--- src/rtl/vga_line_fetcher.sv ---
// Fetches one video line into a downstream FIFO, either from memory in bursts
// or from a built-in test pattern generator (ramps / checkerboard).
module vga_line_fetcher #(
  parameter int H_ACTIVE   = 1024,
  parameter int DATA_W     = 8,
  parameter int ADDR_W     = 24,
  parameter int BURST_LEN  = 8,
  parameter int FIFO_DEPTH = 512,
  parameter int LINE_W     = 13
) (
  input  logic                          iCLK,
  input  logic                          iRST,
  input  logic                          iLOAD_REQ,
  input  logic [LINE_W-1:0]             iLOAD_VLINE,
  input  logic [1:0]                    iMODE,
  input  logic [DATA_W-1:0]             iTEST_LEVEL,
  input  logic [ADDR_W-1:0]             iBASE_ADDR,
  output logic                          oRD_REQ,
  output logic [ADDR_W-1:0]             oRD_ADDR,
  input  logic                          iRD_GNT,
  input  logic                          iRD_VALID,
  input  logic [DATA_W-1:0]             iRD_DATA,
  output logic [DATA_W-1:0]             oWDATA,
  output logic                          oWEN,
  input  logic [$clog2(FIFO_DEPTH):0]   iWUSEDW,
  output logic                          oBUSY,
  output logic                          oDONE,
  output logic                          oOVERRUN
);

  localparam int PIX_W  = $clog2(H_ACTIVE + 1);
  localparam int BEAT_W = $clog2(BURST_LEN + 1);
  localparam int FW     = $clog2(FIFO_DEPTH) + 1;

  typedef enum logic [2:0] {S_IDLE, S_REQ, S_DATA, S_PAT, S_DONE} state_t;

  state_t              r_state;
  logic [LINE_W-1:0]   r_line;
  logic [1:0]          r_mode;
  logic [DATA_W-1:0]   r_level;
  logic [PIX_W-1:0]    r_pix;
  logic [BEAT_W-1:0]   r_beat;
  logic [FW-1:0]       r_inflight;
  logic                r_rd_req;
  logic [ADDR_W-1:0]   r_rd_addr;
  logic [DATA_W-1:0]   r_wdata;
  logic                r_wen;
  logic                r_busy;
  logic                r_done;
  logic                r_overrun;

  logic                w_space_ok;
  logic                w_pat_ok;
  logic                w_last_pix;
  logic [ADDR_W-1:0]   w_addr;
  logic [DATA_W-1:0]   w_pat;
  logic [FW-1:0]       w_inc;
  logic [FW-1:0]       w_dec;

  // In-flight pixels are granted beats not yet written; usedw lags our writes.
  assign w_space_ok = (32'(iWUSEDW) + 32'(r_inflight) + 32'(BURST_LEN)) <= 32'(FIFO_DEPTH);
  assign w_pat_ok   = 32'(iWUSEDW) < 32'(FIFO_DEPTH - 1);
  assign w_last_pix = (r_pix == PIX_W'(H_ACTIVE - 1));
  assign w_addr     = iBASE_ADDR + ADDR_W'(r_line) * ADDR_W'(H_ACTIVE) + ADDR_W'(r_pix);
  assign w_inc      = (r_state == S_REQ && r_rd_req && iRD_GNT) ? FW'(BURST_LEN) : '0;
  assign w_dec      = (r_wen && r_mode == 2'd0) ? FW'(1) : '0;

  always_comb begin
    w_pat = '0;
    case (r_mode)
      2'd1:    w_pat = DATA_W'(r_pix) + r_level;
      2'd2:    w_pat = DATA_W'(r_line) + r_level;
      2'd3:    w_pat = (r_pix[3] ^ r_line[3]) ? r_level : '0;
      default: w_pat = '0;
    endcase
  end

  always_ff @(posedge iCLK) begin
    if (iRST) begin
      r_state    <= S_IDLE;
      r_line     <= '0;
      r_mode     <= '0;
      r_level    <= '0;
      r_pix      <= '0;
      r_beat     <= '0;
      r_inflight <= '0;
      r_rd_req   <= 1'b0;
      r_rd_addr  <= '0;
      r_wdata    <= '0;
      r_wen      <= 1'b0;
      r_busy     <= 1'b0;
      r_done     <= 1'b0;
      r_overrun  <= 1'b0;
    end else begin
      r_wen      <= 1'b0;
      r_done     <= 1'b0;
      r_inflight <= r_inflight + w_inc - w_dec;
      if (iLOAD_REQ && r_state != S_IDLE) r_overrun <= 1'b1;

      case (r_state)
        S_IDLE: begin
          if (iLOAD_REQ) begin
            r_line  <= iLOAD_VLINE;
            r_mode  <= iMODE;
            r_level <= iTEST_LEVEL;
            r_pix   <= '0;
            r_beat  <= '0;
            r_busy  <= 1'b1;
            r_state <= (iMODE == 2'd0) ? S_REQ : S_PAT;
          end
        end
        S_REQ: begin
          // Once raised, request and address stay frozen until granted.
          if (!r_rd_req) begin
            if (w_space_ok) begin
              r_rd_req  <= 1'b1;
              r_rd_addr <= w_addr;
            end
          end else if (iRD_GNT) begin
            r_rd_req <= 1'b0;
            r_beat   <= '0;
            r_state  <= S_DATA;
          end
        end
        S_DATA: begin
          if (iRD_VALID) begin
            r_wen   <= 1'b1;
            r_wdata <= iRD_DATA;
            r_pix   <= r_pix + PIX_W'(1);
            r_beat  <= r_beat + BEAT_W'(1);
            if (w_last_pix) begin
              r_done  <= 1'b1;
              r_state <= S_DONE;
            end else if (r_beat == BEAT_W'(BURST_LEN - 1)) begin
              r_state <= S_REQ;
            end
          end
        end
        S_PAT: begin
          if (w_pat_ok) begin
            r_wen   <= 1'b1;
            r_wdata <= w_pat;
            r_pix   <= r_pix + PIX_W'(1);
            if (w_last_pix) begin
              r_done  <= 1'b1;
              r_state <= S_DONE;
            end
          end
        end
        S_DONE: begin
          r_busy  <= 1'b0;
          r_state <= S_IDLE;
        end
        default: r_state <= S_IDLE;
      endcase
    end
  end

  assign oRD_REQ  = r_rd_req;
  assign oRD_ADDR = r_rd_addr;
  assign oWDATA   = r_wdata;
  assign oWEN     = r_wen;
  assign oBUSY    = r_busy;
  assign oDONE    = r_done;
  assign oOVERRUN = r_overrun;

endmodule

--- config.mk ---
export PLATFORM = asap7
export DESIGN_NAME = vga_line_fetcher
export DESIGN_NICKNAME = d
export VERILOG_FILES = /design/src/rtl/vga_line_fetcher.sv
export SDC_FILE = /design/constraint.sdc
export NUM_CORES = 1
export LEC_CHECK = 0
export BUFFER_PORTS_ARGS = -buffer_cell BUFx4_ASAP7_75t_R
export CAP_MARGIN = 15
export CORE_MARGIN = 1
export CORE_UTILIZATION = 35
export CORNER = TC
export DETAILED_ROUTE_END_ITERATION = 8
export MAX_ROUTING_LAYER = M5
export PLACE_DENSITY = 0.59
export SYNTH_ARGS = -nofsm -noshare
export SYNTH_HDL_FRONTEND = slang
export SYNTH_SLANG_ARGS = --single-unit
export TNS_END_PERCENT = 10
--- constraint.sdc ---
# times in ps, capacitances in fF
create_clock -name iCLK -period 495 [get_ports iCLK]
set_clock_uncertainty 5 [all_clocks]
set_input_delay 24.75 -clock iCLK [delete_from_list [all_inputs] [get_ports iCLK]]
set_output_delay 24.75 -clock iCLK [all_outputs]
set_load 5 [all_outputs]
--- asap7_excerpts/config.mk ---
# Some lines of asap7/config.mk
# A value set with ?= is a default, which the design's own settings replace.
export DONT_USE_CELLS          = *x1p*_ASAP7* *xp*_ASAP7*
export DONT_USE_CELLS          += SDF* ICG*
export IO_PLACER_H             ?= M4
export IO_PLACER_V             ?= M5
export MIN_ROUTING_LAYER       ?= M2
export MIN_CLK_ROUTING_LAYER   ?= M4
export MAX_ROUTING_LAYER       ?= M7
--- asap7_excerpts/tech.lef ---
# Some lines of asap7/lef/asap7_tech_1x_201209.lef
LAYER M1
  TYPE ROUTING ;
  DIRECTION VERTICAL ;
  PITCH 0.036 ;
  WIDTH 0.018 ;
END M1
LAYER M2
  TYPE ROUTING ;
  DIRECTION HORIZONTAL ;
  WIDTH 0.018 ;
  PITCH 0.045 0.036 ;
END M2
LAYER M3
  TYPE ROUTING ;
  DIRECTION VERTICAL ;
  PITCH 0.036 ;
  WIDTH 0.018 ;
END M3
LAYER M4
  TYPE ROUTING ;
  DIRECTION HORIZONTAL ;
  PITCH 0.048 ;
  WIDTH 0.024 ;
END M4
LAYER M5
  TYPE ROUTING ;
  DIRECTION VERTICAL ;
  PITCH 0.048 ;
  WIDTH 0.024 ;
END M5
LAYER M6
  TYPE ROUTING ;
  DIRECTION HORIZONTAL ;
  PITCH 0.064 ;
  WIDTH 0.032 ;
END M6
LAYER M7
  TYPE ROUTING ;
  DIRECTION VERTICAL ;
  PITCH 0.064 ;
  WIDTH 0.032 ;
  TYPE ROUTING ;
  DIRECTION VERTICAL ;
END M7
# Some lines of asap7/lef/asap7sc7p5t_28_R_1x_220121a.lef
SITE asap7sc7p5t
  CLASS CORE ;
  SIZE 0.054 BY 0.270 ;
END asap7sc7p5t
--- asap7_excerpts/setRC.tcl ---
# Some lines of asap7/setRC.tcl
# Resistance in kohm and capacitance in fF, per um of wire. Final timing uses extracted values instead.
set_layer_rc -layer M2 -resistance 4.62311E-02 -capacitance 1.84542E-01
set_layer_rc -layer M3 -resistance 3.63251E-02 -capacitance 1.53955E-01
set_layer_rc -layer M4 -resistance 2.03083E-02 -capacitance 1.89434E-01
set_layer_rc -layer M5 -resistance 1.93005E-02 -capacitance 1.71593E-01
set_layer_rc -layer M6 -resistance 1.18619E-02 -capacitance 1.76146E-01
set_layer_rc -layer M7 -resistance 1.25311E-02 -capacitance 1.47030E-01
set_wire_rc -signal -resistance 3.23151E-02 -capacitance 1.73323E-01
set_wire_rc -clock -resistance 5.13971E-02 -capacitance 1.44549E-01
--- asap7_excerpts/cells.lib ---
/* An excerpt, not the whole library; the values are those that the flow read. It holds, for a
   selection of cell families, the type with the most instances after synthesis (run 1). Some cells
   of the worst setup path after layout (run 1) are included. Delay tables are given for some arcs
   of that path, cut to the rows and columns near its slews and loads. Of an arc's conditions, only
   those that set its delay on the path are kept. Units and nominal conditions, the same in each
   file, are given once. Other cells, attributes and tables are omitted. */
/* asap7/lib/NLDM/asap7sc7p5t_AO_RVT_TT_nldm_211120.lib.gz */
library (asap7sc7p5t_AO_RVT_TT_nldm_211120) {
  delay_model : table_lookup;
  capacitive_load_unit (1,ff);
  leakage_power_unit : "1pW";
  time_unit : "1ps";
  voltage_unit : "1V";
  nom_temperature : 25;
  nom_voltage : 0.7;
  operating_conditions (PVT_0P7V_25C) {
    process : 1;
    temperature : 25;
    voltage : 0.7;
  }
  cell (AO21x1_ASAP7_75t_R) {
    area : 0.08748;
    leakage_power () {
      value : 121.333;
    }
    pin (Y) {
      direction : output;
      function : "(A1 * A2) + (B)";
      max_capacitance : 46.08;
    }
    pin (A1) {
      direction : input;
      capacitance : 0.556025;
    }
    pin (A2) {
      direction : input;
      capacitance : 0.57002;
    }
    pin (B) {
      direction : input;
      capacitance : 0.570737;
    }
  }
}
/* asap7/lib/NLDM/asap7sc7p5t_INVBUF_RVT_TT_nldm_220122.lib.gz */
library (asap7sc7p5t_INVBUF_RVT_TT_nldm_211120) {
  lu_table_template (delay_template_7x7_x1) {
    variable_1 : input_net_transition;
    variable_2 : total_output_net_capacitance;
  }
  cell (INVx1_ASAP7_75t_R) {
    area : 0.04374;
    leakage_power () {
      value : 51.1588;
    }
    pin (Y) {
      direction : output;
      function : "!A";
      max_capacitance : 46.08;
      timing () {
        related_pin : "A";
        timing_sense : negative_unate;
        timing_type : combinational;
        cell_fall (delay_template_7x7_x1) {
          index_1 ("5, 10, 20, 40, 80");
          index_2 ("0.72, 1.44, 2.88, 5.76");
          values ( \
            "6.00518, 8.39622, 13.0781, 22.4237", \
            "7.71302, 10.1596, 14.8368, 24.1492", \
            "10.1061, 13.3743, 18.4017, 27.697", \
            "13.269, 17.8226, 24.5832, 35.049", \
            "17.3575, 23.7179, 33.1966, 47.1425" \
          );
        }
      }
    }
    pin (A) {
      direction : input;
      capacitance : 0.619928;
    }
  }
}
/* asap7/lib/NLDM/asap7sc7p5t_OA_RVT_TT_nldm_211120.lib.gz */
library (asap7sc7p5t_OA_RVT_TT_nldm_211120) {
  lu_table_template (delay_template_7x7_x1) {
    variable_1 : input_net_transition;
    variable_2 : total_output_net_capacitance;
  }
  cell (OA211x2_ASAP7_75t_R) {
    area : 0.11664;
    leakage_power () {
      value : 158.446;
    }
    pin (Y) {
      direction : output;
      function : "(A1 * B * C) + (A2 * B * C)";
      max_capacitance : 92.16;
      timing () {
        related_pin : "A1";
        timing_sense : positive_unate;
        timing_type : combinational;
        cell_fall (delay_template_7x7_x1) {
          index_1 ("5, 10, 20");
          index_2 ("2.88, 5.76, 11.52");
          values ( \
            "35.6554, 42.0302, 52.7124", \
            "36.8356, 43.1907, 53.9317", \
            "39.199, 45.577, 56.3209" \
          );
        }
      }
    }
    pin (A1) {
      direction : input;
      capacitance : 0.488092;
    }
    pin (A2) {
      direction : input;
      capacitance : 0.516908;
    }
    pin (B) {
      direction : input;
      capacitance : 0.393812;
    }
    pin (C) {
      direction : input;
      capacitance : 0.404454;
    }
  }
}
/* asap7/lib/NLDM/asap7sc7p5t_SEQ_RVT_TT_nldm_220123.lib */
library (asap7sc7p5t_SEQ_RVT_TT_nldm_220123) {
  cell (DFFHQNx1_ASAP7_75t_R) {
    area : 0.2916;
    leakage_power () {
      value : 229.737;
    }
    pin (QN) {
      direction : output;
      function : "IQN";
      max_capacitance : 46.08;
    }
    pin (CLK) {
      direction : input;
      capacitance : 0.474736;
    }
    pin (D) {
      direction : input;
      capacitance : 0.558822;
    }
    ff (IQN,IQNN) {
      clocked_on : "CLK";
      next_state : "!D";
    }
  }
}
/* asap7/lib/NLDM/asap7sc7p5t_SIMPLE_RVT_TT_nldm_211120.lib.gz */
library (asap7sc7p5t_SIMPLE_RVT_TT_nldm_211120) {
  lu_table_template (delay_template_7x7_x1) {
    variable_1 : input_net_transition;
    variable_2 : total_output_net_capacitance;
  }
  cell (AND2x2_ASAP7_75t_R) {
    area : 0.08748;
    pin (Y) {
      direction : output;
      function : "(A * B)";
      max_capacitance : 92.16;
      timing () {
        related_pin : "A";
        timing_sense : positive_unate;
        timing_type : combinational;
        cell_fall (delay_template_7x7_x1) {
          index_1 ("5, 10, 20, 40");
          index_2 ("2.88, 5.76, 11.52");
          values ( \
            "23.1239, 28.4419, 38.1415", \
            "24.9537, 30.1952, 40.002", \
            "28.5315, 33.8085, 43.554", \
            "35.2617, 40.5906, 50.3558" \
          );
        }
      }
    }
    pin (A) {
      direction : input;
      capacitance : 0.483326;
    }
    pin (B) {
      direction : input;
      capacitance : 0.526322;
    }
  }
  cell (FAx1_ASAP7_75t_R) {
    area : 0.20412;
    pin (CON) {
      direction : output;
      function : "(!A * !B) + (!A * !CI) + (!B * !CI)";
      max_capacitance : 46.08;
      timing () {
        related_pin : "A";
        timing_sense : negative_unate;
        timing_type : combinational;
        when : "(B * !CI)";
        cell_rise (delay_template_7x7_x1) {
          index_1 ("5, 10, 20");
          index_2 ("0.72, 1.44");
          values ( \
            "19.4293, 25.1288", \
            "21.0477, 26.8016", \
            "23.9436, 29.6903" \
          );
        }
      }
    }
    pin (SN) {
      direction : output;
      function : "(A * B * !CI) + (A * !B * CI) + (!A * B * CI) + (!A * !B * !CI)";
      max_capacitance : 46.08;
    }
    pin (A) {
      direction : input;
      capacitance : 1.82696;
    }
    pin (B) {
      direction : input;
      capacitance : 1.99671;
    }
    pin (CI) {
      direction : input;
      capacitance : 1.49446;
    }
  }
  cell (OR4x2_ASAP7_75t_R) {
    area : 0.11664;
    pin (Y) {
      direction : output;
      function : "(A) + (B) + (C) + (D)";
      max_capacitance : 92.16;
      timing () {
        related_pin : "B";
        timing_sense : positive_unate;
        timing_type : combinational;
        cell_fall (delay_template_7x7_x1) {
          index_1 ("20, 40");
          index_2 ("1.44, 2.88, 5.76");
          values ( \
            "46.3221, 51.0314, 58.4394", \
            "51.0508, 55.7372, 63.1759" \
          );
        }
      }
    }
    pin (A) {
      direction : input;
      capacitance : 0.594252;
    }
    pin (B) {
      direction : input;
      capacitance : 0.551577;
    }
    pin (C) {
      direction : input;
      capacitance : 0.548324;
    }
    pin (D) {
      direction : input;
      capacitance : 0.565738;
    }
  }
  cell (XNOR2x2_ASAP7_75t_R) {
    area : 0.16038;
    leakage_power () {
      value : 236.537;
    }
    pin (Y) {
      direction : output;
      function : "(A * B) + (!A * !B)";
      max_capacitance : 92.16;
    }
    pin (A) {
      direction : input;
      capacitance : 0.972655;
    }
    pin (B) {
      direction : input;
      capacitance : 0.940348;
    }
  }
}
## Word-level counts from Yosys, hierarchy flattened

Index checks and enable logic that the tools add are counted.

- Add/sub/neg operators: 10
- $lt $le $gt $ge: 2
- Equality and inequality tests: 16
- Mux-type cells: 38
- Bitwise operators: 2
- Reduce and logical (&&, ||, !) cells: 19

Operators by type and width:

| cell | count |
|---|---|
| 11-bit 2-to-1 mux | 3 |
| 11-bit one-hot mux with 3 select lines | 1 |
| 24-bit by 11-bit adder with 24-bit output | 1 |
| 24-bit by 23-bit adder with 24-bit output | 1 |
| 3-bit 2-to-1 mux | 8 |
| 8-bit 2-to-1 mux | 3 |
| 8-bit one-hot mux with 3 select lines | 1 |
| 4-bit 2-to-1 mux | 5 |
| 8-bit adder | 2 |
| 8-bit one-hot mux with 2 select lines | 1 |
| 11-bit by 4-bit adder with 12-bit output, second input constant | 1 |
| 12-bit by 10-bit <= comparator with 1-bit output, second input constant | 1 |
| 2-bit != test, second input constant | 6 |
| 3-bit one-hot mux with 4 select lines | 1 |
| 4-bit one-hot mux with 3 select lines | 1 |
| 10-bit by 10-bit adder with 11-bit output | 1 |
| 11-bit by 1-bit adder with 11-bit output, second input constant | 1 |
| 11-bit by 10-bit == test with 1-bit output, second input constant | 1 |
| 10-bit by 4-bit adder with 10-bit output | 1 |
| 10-bit by 9-bit less-than comparator with 1-bit output, second input constant | 1 |
| 1-bit 2-to-1 mux | 10 |
| 10-bit by 1-bit subtractor with 10-bit output | 1 |
| 3-bit nonzero test | 3 |
| 7-bit AND reduction | 1 |
| 20 further kinds | 31 |

- Bits in registers: 88
- Output and inout port bits: 37
- Logic and storage cells: 101

## Longest topological paths before layout

Gate-level depths: netlist (run 1).

- Depth in word-level cells: 6
- Gate-level depth with buffers: 15

## Worst setup path after synthesis (run 1)

OpenSTA, ideal clock, no wires.

- Kind: reg-to-reg
- Start point: register r_line[2]
- End point: register r_rd_addr[19] (netlist: oRD_ADDR[19])
- Setup time: 21.2 ps
- Arrival: 434.6 ps
- Slack: 34.2 ps
- Cell stages (with the launch flop): 12
- Buffers on the path: 0
- Clock period less this slack: 460.8 ps
- Path through: DFFHQNx1 INVx1 FAx1 INVx1 AND3x1 AO21x1 AO21x1 AO21x1 OR4x2 AND3x1 OR5x1 OAI21x1

- Longest elaborated chain between the ends: 2

Ends and longest elaborated chain:

| element | RTL line | source |
|---|---|---|
| from (decl) | 38 | `logic [LINE_W-1:0] r_line;` |
| from (signal assigned) | 103 | `r_line <= iLOAD_VLINE;` |
| 24-bit by 23-bit adder with 24-bit output | 64 | `assign w_addr = iBASE_ADDR + ADDR_W'(r_line) * ADDR_W'(H_ACTIVE) + ADDR_W'(r_pix);` |
| 24-bit by 11-bit adder with 24-bit output | 64 |  |
| to (signal assigned) | 117 | `r_rd_addr <= w_addr;` |
| to (decl) | 45 | `logic [ADDR_W-1:0] r_rd_addr;` |

Every way passes these cells.
A chain may end at the register's enable or synchronous reset.

## Worst setup path in the final report (run 1)

- Start point: register r_pix[1]
- End point: register r_rd_addr[19] (netlist: oRD_ADDR[19])

- Longest elaborated chain between the ends: 1

Ends and longest elaborated chain:

| element | RTL line | source |
|---|---|---|
| from (decl) | 41 | `logic [PIX_W-1:0] r_pix;` |
| from (signal assigned) | 129 | `r_pix <= r_pix + PIX_W'(1);` |
| from (signal assigned) | 143 | `r_pix <= r_pix + PIX_W'(1);` |
| 24-bit by 11-bit adder with 24-bit output | 64 |  |

Every way passes these cells.

## Use of the excerpt's cells after synthesis (run 1)

Cells by type:

| cell type | count | area of all instances (µm²) |
|---|---|---|
| INVx1 | 126 | 5.511 |
| DFFHQNx1 | 88 | 25.661 |
| OA211x2 | 71 | 8.281 |
| AO21x1 | 71 | 6.211 |
| XNOR2x2 | 63 | 10.104 |
| AND2x2 | 56 | 4.899 |
| FAx1 | 7 | 1.429 |
| OR4x2 | 1 | 0.117 |
| other types (36) | 487 | 52.094 |
| total | 970 | 114.307 |

## Worst setup path after layout (run 1), arc by arc

Loads are pin plus wire capacitance. Wire resistance can move a delay away from a plain table lookup.

- Kind: reg-to-reg
- Clock arrival at the launching flip-flop: 68.5 ps

Arc by arc:

| cell type | arc | edge in and out | wire delay to the input (ps) | input slew (ps) | load capacitance (fF) | cell delay (ps) |
|---|---|---|---|---|---|---|
| DFFHQNx1 | CLK to QN | rise to rise | 0.0 | 32.2 | 1.76 | 61.7 |
| BUFx3 | A to Y | rise to rise | 0.1 | 27.7 | 3.77 | 25.9 |
| INVx1 | A to Y | rise to fall | 0.3 | 16.2 | 1.14 | 10.9 |
| AND2x2 | A to Y | fall to fall | 0.1 | 11.9 | 3.55 | 26.7 |
| FAx1 | A to CON | fall to rise | 0.2 | 17.3 | 0.66 | 22.6 |
| INVx1 | A to Y | rise to fall | 0.0 | 33.5 | 2.07 | 19.0 |
| OA211x2 | B to Y | fall to fall | 0.1 | 22.2 | 0.53 | 38.4 |
| OA211x2 | A2 to Y | fall to fall | 0.0 | 12.4 | 1.77 | 34.4 |
| OA211x2 | A2 to Y | fall to fall | 0.3 | 16.7 | 1.78 | 35.6 |
| OA211x2 | A1 to Y | fall to fall | 0.3 | 16.8 | 3.26 | 39.1 |
| OR4x2 | B to Y | fall to fall | 0.5 | 22.1 | 2.73 | 50.8 |
| AND3x1 | A to Y | fall to fall | 0.4 | 22.3 | 0.56 | 18.9 |
| OR5x1 | D to Y | fall to fall | 0.0 | 7.4 | 1.30 | 48.8 |
| OAI21x1 | B to Y | fall to rise | 0.1 | 21.6 | 0.64 | 10.1 |

- Arrival: 514.1 ps
- Data required time: 543.1 ps
- Slack: 29.1 ps

==> results.toml, run 1 <==
[detailed_routing]
viasPerCell = 7.309
vias = 9049
wire_per_inst_um = 2.122
drt_iter0_markers = 244
ant_nets = 0
dr.pass1.iters = 4
drt-total-wl_mm = 2.627
drc = 0

[power]
p_int_uw = 654.2
p_per_area_nw_per_um2 = 8304
leakage_nw = 124.4
p_sw_uw = 444.4
peakVddDrop_uv = 2260
power_frac_clock_pct = 14.4
p_seq_share_pct = 28.6
combPwrFrac_pct = 57.0
switching_share_pct = 40.45

[worst_hold_path]
min_to = "r_beat[2]$_SDFFE_PP0P_"
min_path_type = "in -> reg"
min_path_cells = 2
min_from = "iRST"

[sta]
maxSlewHeadroom_pct = 47.80
post-route-min-period_ps = 465.9
fin_setup_tns_ps = 0
setup_ws_ps = 29.09
whs_ps = 4.332
report.final.slew_viol_count = 0
final_hold_viol_count = 0
rsz0062_at_grt = "no"
setup_violations = 0
tightest_slew_ps = 167.0
fin_crit_sh_pct = 94.12
max_freq_mhz = 2146

[grt]
grt_max_degree = 50
grt.overflow.total = 0
grt_pass1_vias = 8273
grt_first_pass_wirelength_mm = 4.116
track_usage_pct = 10.18

[yosys]
synth_ff_type = "DFFHQNx1"
synth.ff_latch_count = 88
synth_common_cells = "INVx1, DFFHQNx1, AO21x1, OA211x2, XNOR2x2"
yosysSeqAreaShare_pct = 22.45
yosysTopAreaCell = "DFFHQNx1"
synth_area_leaders = "DFFHQNx1, XNOR2x2, OA211x2"
synth_warnings = 1
synthArstFlopShare_pct = 0
syn_nets = 1047
ys_types = 44
synth_top_area_share_pct = 22.45
netlist_area_um2 = 114.3
postSynthCellCount = 970
syn_area_per_cell_um2 = 0.1178
synthMostInstantiatedCell = "INVx1"

[outcome]
run_status = "complete, no violations"

[die]
start_util_pct = 35.57
die_x_um = 20.07
fp-row-count = 66
core_area_um2 = 321.4
io_pins = 107
fp.dieArea_um2 = 402.8
die_y_um = 20.07

[job]
maxCapViolations = 0

[critical_path]
required_ps = 543
reg2reg_slack_ps = 29
worstPathMaxFanout = 5
cp_data_arrival_time_ps = 514
setup.worst_path.end_class = "flip-flop"
rr_worst_depth = 13
r2r_end = "oRD_ADDR[19]$_SDFFE_PP0P_"
worst_setup_path_start_kind = "flip-flop"
path_class = "reg -> reg"
r2r-start = "r_pix[1]$_SDFFE_PP0P_"

[finish]
area_growth_pct = 15.77
num-fill-cells = 1658
diodes = 0
fin_nets = 1178
final_core_util_pct = 41.17
drive_gt1_share_pct = 44.85

[placed_design]
port_buffers = 106
dp_hpwl_mm = 2.067
place_congestion = 0.6134
post-place-ws_ps = 36.89

[clock_network]
cts_buffers = 9
clkSinkCount = 88
clk_root_buffer_cell = "BUFx4"
cts_resized = 0
cts-htree-levels = 3
clk_latency_ps = 70
cts_setup_buffers = 0
clk_pin_slew_ps = 32
cts_tree = "done"
clk_path_buf_depth = 2
==> per-layer routing <==
metal  global-route usage, %  up-vias  wire length (um)
M1                         -     3618                 -
M2                     18.83     5008              1133
M3                     15.58      361              1267
M4                     1.741       62               153
M5                     1.756        0                74
M6                         -        0                 0
M7                         -        -                 0
==> through the flow <==
stage,total power [mW],instances,area [um2]
5_1_grt,1.139,1238,132.3
3_3_place_gp,0.9429,1179,126.8
2_1_floorplan,0.8478,970,114.3
4_1_cts,1.100,1228,131.6
6_report,1.099,1238,132.3
3_5_place_dp,0.9442,1179,126.8
==> state kept, by name (all words and copies together) (netlist names) <==
signal	flops
oWEN	1
oRD_ADDR	24
oWDATA	8
oBUSY	1
r_level	8
r_line	13
oRD_REQ	1
r_inflight	10
r_pix	11
r_mode	2
r_state	3
r_beat	4
oDONE	1
oOVERRUN	1
==> cells by family (layout without fill, tap and decap cells) <==
family	after synthesis	count (layout)	share of synthesized area (%)
simple gates	319	319	26.05
flops	88	88	22.45
fa+ha+maj	13	13	1.939
buf+inv	177	313	8.367
xor+xnor	86	86	12.13
compound gates	287	287	29.07
==> placed cells by master, fill, tap and decap left out, types with 8 or more instances in the layout <==
master	n
AOI22x1	11
AOI21x1	15
DFFHQNx1	88
OA211x2	71
NOR2x1	16
INVx1	125
BUFx2	43
XOR2x2	18
AND2x2	56
AO21x1	71
XNOR2x2	63
OR5x1	8
AO32x1	8
OAI21x1	43
BUFx4	115
OR3x1	42
OR2x2	41
BUFx3	20
OA21x2	33
AND3x1	42
OR4x1	23
NAND2x1	59
NAND3x1	9
AND4x1	11
==> area by class of cell <==
cell class	count	area, um2	share of cell area, %
well taps	132	3.849	2.909
repair buffers	169	15.70	11.87
inverters	128	5.642	4.264
clock inverters	5	0.8311	0.6280
clock buffers	11	1.560	1.179
flip-flops and latches	88	25.66	19.39
multi-input cells	705	79.08	59.76
==> power groups by stage <==
stage                     Combinational [mW]  Clock [mW]  Sequential (mW)
after floorplan                        0.535           0            0.313
after global placement                 0.618           0            0.324
after detailed placement               0.620           0            0.325
after CTS                              0.626       0.160            0.315
after global routing                   0.656       0.165            0.318
final                                  0.626       0.158            0.315
==> worst max-delay path, stage by stage, from the launching register on <==
cell	delay (ps)
DFFHQNx1	62
BUFx3	26
INVx1	11
AND2x2	27
FAx1	23
INVx1	19
OA211x2	38
OA211x2	34
OA211x2	36
OA211x2	39
OR4x2	51
AND3x1	19
OR5x1	49
OAI21x1	10
==> how the worst max path moves through the flow <==
stage	start	to	slack (ps)
after floorplan	r_line[2]$_SDFFE_PP0P_	oRD_ADDR[19]$_SDFFE_PP0P_	34
after global placement	r_pix[1]$_SDFFE_PP0P_	oRD_ADDR[19]$_SDFFE_PP0P_	39
after detailed placement	r_pix[1]$_SDFFE_PP0P_	oRD_ADDR[19]$_SDFFE_PP0P_	37
after CTS	r_pix[1]$_SDFFE_PP0P_	oRD_ADDR[19]$_SDFFE_PP0P_	30
after global routing	r_inflight[5]$_SDFF_PP0_	oRD_ADDR[13]$_SDFFE_PP0P_	16
final	r_pix[1]$_SDFFE_PP0P_	oRD_ADDR[19]$_SDFFE_PP0P_	29
==> repair_timing <==
action | in CTS | in global routing
hold endpoints to repair | 25 | 10
setup endpoints to repair | 0 | 0
hold buffers | 33 | 10
(Power assumes the default switching activity.)
==> run 2: changes to the inputs <==
--- a/config.mk
+++ b/config.mk
@@ -5,6 +5,7 @@
 export SDC_FILE = /design/constraint.sdc
 export NUM_CORES = 1
 export LEC_CHECK = 0
+export ABC_AREA = 1
 export BUFFER_PORTS_ARGS = -buffer_cell BUFx4_ASAP7_75t_R
 export CAP_MARGIN = 15
 export CORE_MARGIN = 1
@@ -12,7 +13,7 @@
 export CORNER = TC
 export DETAILED_ROUTE_END_ITERATION = 8
 export MAX_ROUTING_LAYER = M5
-export PLACE_DENSITY = 0.59
+export PLACE_DENSITY = 0.6
 export SYNTH_ARGS = -nofsm -noshare
 export SYNTH_HDL_FRONTEND = slang
 export SYNTH_SLANG_ARGS = --single-unit
==> results.toml, run 2 <==
[yosys]
synth_common_cells = "INVx1, NOR2x1, DFFHQNx1"
syn_area_per_cell_um2 = 0.1130
syn_nets = 1045
synth_top_area_share_pct = 23.47
yosysTopAreaCell = "DFFHQNx1"
netlist_area_um2 = 109.4
yosysSeqAreaShare_pct = 23.47
synth_ff_type = "DFFHQNx1"
postSynthCellCount = 968
synthMostInstantiatedCell = "INVx1"
synth.ff_latch_count = 88
synthArstFlopShare_pct = 0
synth_area_leaders = "DFFHQNx1, NOR2x1, XOR2x2"
synth_warnings = 1
ys_types = 38

[clock_network]
cts_resized = 0
cts_tree = "done"
clkSinkCount = 88
clk_pin_slew_ps = 32
cts_buffers = 9
clk_latency_ps = 69
clk_path_buf_depth = 2
clk_root_buffer_cell = "BUFx4"
cts-htree-levels = 3

[sta]
setup_violations = 0
maxSlewHeadroom_pct = 55.45
report.final.slew_viol_count = 0
rsz0062_at_grt = "no"
fin_setup_tns_ps = 0
final_hold_viol_count = 0
fin_crit_sh_pct = 88.05
max_freq_mhz = 2294
post-route-min-period_ps = 435.9
whs_ps = 4.342
tightest_slew_ps = 142.6

[die]
core_area_um2 = 309.0
start_util_pct = 35.39
fp-row-count = 65
die_y_um = 19.68
io_pins = 107
die_x_um = 19.68
fp.dieArea_um2 = 387.1

[detailed_routing]
viasPerCell = 6.233
drt_iter0_markers = 106
ant_nets = 0
drt-total-wl_mm = 2.220
drc = 0
dr.pass1.iters = 3
wire_per_inst_um = 1.768
vias = 7829

[critical_path]
setup.worst_path.end_class = "flip-flop"
cp_data_arrival_time_ps = 488
required_ps = 547
worstPathMaxFanout = 8
worst_setup_path_start_kind = "flip-flop"
path_class = "reg -> reg"

[finish]
num-fill-cells = 1638
largest_reg_flops = 24
fin_nets = 1198
fin_area_um2 = 129.2
layout_commonest_cell = "INVx1"
area_growth_pct = 18.11
drive_gt1_share_pct = 37.74
diodes = 0
final_cell_mix = "INVx1, BUFx4, NOR2x1"

[placed_design]
dp_hpwl_mm = 1.835
place_congestion = 0.5794
port_buffers = 106
placed_area_um2 = 122.3

[power]
peakVddDrop_uv = 2068
leakage_nw = 114.6
p_per_area_nw_per_um2 = 10640

[outcome]
run_status = "complete, no violations"

[grt]
grt_pass1_vias = 7461
track_usage_pct = 9.354
grt_first_pass_wirelength_mm = 3.617
grt.overflow.total = 0
grt_max_degree = 38

[job]
maxCapViolations = 0

[worst_hold_path]
min_path_type = "in -> reg"
==> run 2: what timing repair did <==
action / in CTS / in global routing
setup buffers: 0 / 0
hold buffers: 52 / 6
endpoints found under the hold margin: 38 / 6
==> run 2: logic make-up after synthesis <==
family / share of synthesized area, %
and+or+nand+nor: 26.71
AOI/OAI and AO/OA: 25.48
buffers and inverters: 9.240
xor gates and xnor gates: 13.68
DFF: 23.47
adders and majority gates: 1.427
==> run 2: final cells by class <==
cell class                      count  area (um2)  share of cell area [%]
Multi-Input combinational cell    677       73.59                   56.98
Sequential cell                    88       25.66                   19.87
Timing Repair Buffer              170       15.75                   12.19
Inverter                          175       7.698                   5.961
Tap cell                          130       3.791                   2.935
Clock buffer                       10       1.356                   1.050
Clock inverter                      6       1.312                   1.016
==> run 2: critical path: stages, from the launching register on <==
cell and delay, ps:
DFFHQNx1 60, INVx1 27, NAND2x1 37, BUFx3 39
AO21x1 29, NOR2x1 22, NOR2x1 16, AOI21x1 26
INVx1 19, FAx1 31, OR2x2 31, AO21x1 19
XOR2x2 28, NOR2x1 11, OAI21x1 12, AOI21x1 12
==> run 2: routing by layer <==
| layer | wire length [um] | track usage, % | vias to the layer above |
|---|---|---|---|
| M7 | 0 | - | - |
| M6 | 0 | - | 0 |
| M5 | 93 | 2.123 | 0 |
| M4 | 125 | 1.486 | 80 |
| M3 | 988 | 13.35 | 283 |
| M2 | 1012 | 18.10 | 4133 |
| M1 | - | - | 3333 |
==> run 2: worst paths after layout <==
path / startpoint / to / slack [ps] / depth (start not counted)
max reg2reg: r_mode[1]$_SDFFE_PP0P_ / oWDATA[6]$_SDFFE_PP0P_ / 59 / 15
max: r_mode[1]$_SDFFE_PP0P_ / oWDATA[6]$_SDFFE_PP0P_ / 59 / 15
min reg2reg: r_beat[1]$_SDFFE_PP0P_ / r_beat[1]$_SDFFE_PP0P_ / 53 / 1
min: iLOAD_VLINE[4] / r_line[4]$_SDFFE_PP0P_ / 4 / 3
==> run 2: metrics by stage <==
stage	total power [mW]	worst slack (ps)	util, %	instances
2_1_floorplan	1.115	71.54	-	968
3_3_place_gp	1.226	68.79	39.57	1182
3_5_place_dp	1.229	60.35	39.57	1182
4_1_cts	1.383	60.57	41.66	1250
5_1_grt	1.434	40.79	41.80	1256
6_report	1.375	59.14	41.80	1256
==> run 2: report_power, final <==
group	internal (mW)	switching, mW	total, mW
logic	0.396	0.466	0.862
clock network	0.0619	0.0893	0.151
registers	0.312	0.0495	0.361
total	0.770	0.605	1.37
==> run 3: changes to the inputs <==
--- a/config.mk
+++ b/config.mk
@@ -9,11 +9,11 @@
 export BUFFER_PORTS_ARGS = -buffer_cell BUFx4_ASAP7_75t_R
 export CAP_MARGIN = 15
 export CORE_MARGIN = 1
-export CORE_UTILIZATION = 35
+export CORE_UTILIZATION = 55
 export CORNER = TC
 export DETAILED_ROUTE_END_ITERATION = 8
 export MAX_ROUTING_LAYER = M5
-export PLACE_DENSITY = 0.6
+export PLACE_DENSITY = 0.81
 export SYNTH_ARGS = -nofsm -noshare
 export SYNTH_HDL_FRONTEND = slang
 export SYNTH_SLANG_ARGS = --single-unit
==> constraint.sdc (replaced) <==
# times in ps, capacitances in fF
create_clock -name iCLK -period 440 [get_ports iCLK]
set_clock_uncertainty 5 [all_clocks]
set_input_delay 22 -clock iCLK [delete_from_list [all_inputs] [get_ports iCLK]]
set_output_delay 22 -clock iCLK [all_outputs]
set_load 5 [all_outputs]
==> results.toml, run 3 (synthesis results as in run 2) <==
[sta]
rsz0062_at_grt = "yes"
setup_violations = 0
maxSlewHeadroom_pct = 56.82
tightest_slew_ps = 138.2
fin_setup_tns_ps = 0
fin_crit_sh_pct = 97.51
post-route-min-period_ps = 429.0
whs_ps = 1.417
report.final.slew_viol_count = 0
final_hold_viol_count = 0
max_freq_mhz = 2331

[detailed_routing]
wl_m3_um = 926
route.layer.m2.wl_um = 842
drt_iter0_markers = 137
dr.pass1.iters = 5
ant_nets = 0
drc = 0
wire_per_inst_um = 1.647
viasPerCell = 6.323
dr_wl_m4_um = 159
top_layer = "M5"
drt-total-wl_mm = 2.029
vias = 7790

[worst_hold_path]
min_path_type = "in -> reg"

[critical_path]
cp.buffers_inverters = 2
worst_setup_path_start_kind = "flip-flop"
critical_path.cell_chain = "NAND2x1 -> BUFx3 -> AO21x1 -> NOR2x1 -> NOR2x1 -> AOI21x1 -> INVx1 -> FAx1 -> OR2x2 -> AO21x1 -> XOR2x2 -> NOR2x1 -> OAI21x1 -> AOI21x1"
crit_path_max_incr_delay_ps = 69
setup.worst_path.end_class = "flip-flop"
startpoint = "r_mode[0]$_SDFFE_PP0P_"
cp_top_family = "simple AND/OR/NAND/NOR gates"
r2r-start = "r_mode[0]$_SDFFE_PP0P_"
reg2reg_slack_ps = 11
required_ps = 492
crit_top_cell = "NOR2x1"
path_class = "reg -> reg"
cp.depth = 14
cp_data_arrival_time_ps = 481
worstPathMaxFanout = 9
cp-endpoint = "oWDATA[6]$_SDFFE_PP0P_"
r2r_end = "oWDATA[6]$_SDFFE_PP0P_"
critPathSlowestCell = "DFFHQNx1"
rr_worst_depth = 14

[die]
io_pins = 107
core_area_um2 = 193.3
die_x_um = 16.10
fp.dieArea_um2 = 259.2
fp-row-count = 51
die_y_um = 16.10
start_util_pct = 56.56

[grt]
track_usage_pct = 12.76
grt_max_degree = 34
grt_pass1_vias = 7465
grt_first_pass_wirelength_mm = 3.392
grt.overflow.total = 0

[finish]
diodes = 0
layout_commonest_cell = "INVx1"
area_growth_pct = 17.55
drive_gt1_share_pct = 37.96
final_cell_mix = "INVx1, BUFx4, NOR2x1"
fin_nets = 1202
fin_area_um2 = 128.5
num-fill-cells = 1046
largest_reg_flops = 24

[outcome]
run_status = "complete, no violations"

[clock_network]
cts_setup_buffers = 0
clk_latency_ps = 68
clk_root_buffer_cell = "BUFx4"
cts-htree-levels = 3
cts_buffers = 9
clkSinkCount = 88
clk_path_buf_depth = 2
clk_pin_slew_ps = 31
cts_tree = "done"

[power]
power_frac_clock_pct = 11.7
switching_share_pct = 42.64
p_seq_share_pct = 25.5
p_per_area_nw_per_um2 = 12250
peakVddDrop_uv = 3583
p_int_uw = 903.2
combPwrFrac_pct = 62.8
leakage_nw = 116.3
p_sw_uw = 671.6

[job]
maxCapViolations = 0

[placed_design]
place_congestion = 0.6154
port_buffers = 106
placed_area_um2 = 122.3
dp_hpwl_mm = 1.671
==> run 3: cell count changes in the layout (fill, tap and decap cells not counted), sizes merged <==
cell and delta:
CKINVDC -3, BUF +6, INV +1
==> run 3: how the worst min path moves through the flow <==
stage                    startpoint                       end  cells past startpoint
finish                         iRST  r_inflight[8]$_SDFF_PP0_                      4
global route        iLOAD_VLINE[11]   r_line[11]$_SDFFE_PP0P_                      3
CTS                            iRST  r_inflight[8]$_SDFF_PP0_                      4
detailed placement   iTEST_LEVEL[7]   r_level[7]$_SDFFE_PP0P_                      2
global placement     iTEST_LEVEL[7]   r_level[7]$_SDFFE_PP0P_                      2
floorplan            iTEST_LEVEL[0]   r_level[0]$_SDFFE_PP0P_                      1
==> run 3: tightest hold or removal path, stage by stage <==
cell	delay [ps]
BUFx2	13
BUFx4	30
AOI21x1	11
OA21x2	16
==> run 3: power by group through the flow <==
stage	Combinational, mW	Clock [mW]	Sequential (mW)
6_report	0.989	0.184	0.402
5_1_grt	1.03	0.193	0.407
4_1_cts	0.991	0.186	0.402
3_5_place_dp	0.979	0	0.414
3_3_place_gp	0.971	0	0.412
2_1_floorplan	0.848	0	0.406
==> run 3: layer usage <==
metal,up-vias,GRT usage [%]
M1,3340,-
M2,4042,23.56
M3,330,18.63
M4,78,2.229
M5,0,3.470
M6,0,-
M7,-,-
==> run 3: repair_timing <==
item	in CTS	in global routing
resized for setup	0	0
hold buffers	52	1
endpoints found under the setup margin	0	2
endpoints found under the hold margin	39	1
==> run 3: area by class of cell <==
cell class / count / area (um2) / area share [%]
clock buffer: 12 / 1.997 / 1.554
clock inverter: 4 / 0.3353 / 0.2609
inverter: 175 / 7.698 / 5.989
multi-input combinational: 677 / 73.59 / 57.25
sequential: 88 / 25.66 / 19.96
tap: 102 / 2.974 / 2.314
timing repair buffer: 174 / 16.29 / 12.67
==> run 3: stage by stage <==
| stage | total power [mW] | instances | utilization (%) | setup slack (ps) |
|---|---|---|---|---|
| 6_report | 1.575 | 1232 | 66.49 | 10.97 |
| 5_1_grt | 1.634 | 1232 | 66.49 | -5.547 |
| 3_5_place_dp | 1.393 | 1163 | 63.28 | 10.45 |
| 3_3_place_gp | 1.384 | 1163 | 63.28 | 21.29 |
| 4_1_cts | 1.579 | 1231 | 66.45 | 11.87 |
| 2_1_floorplan | 1.254 | 968 | - | 16.54 |
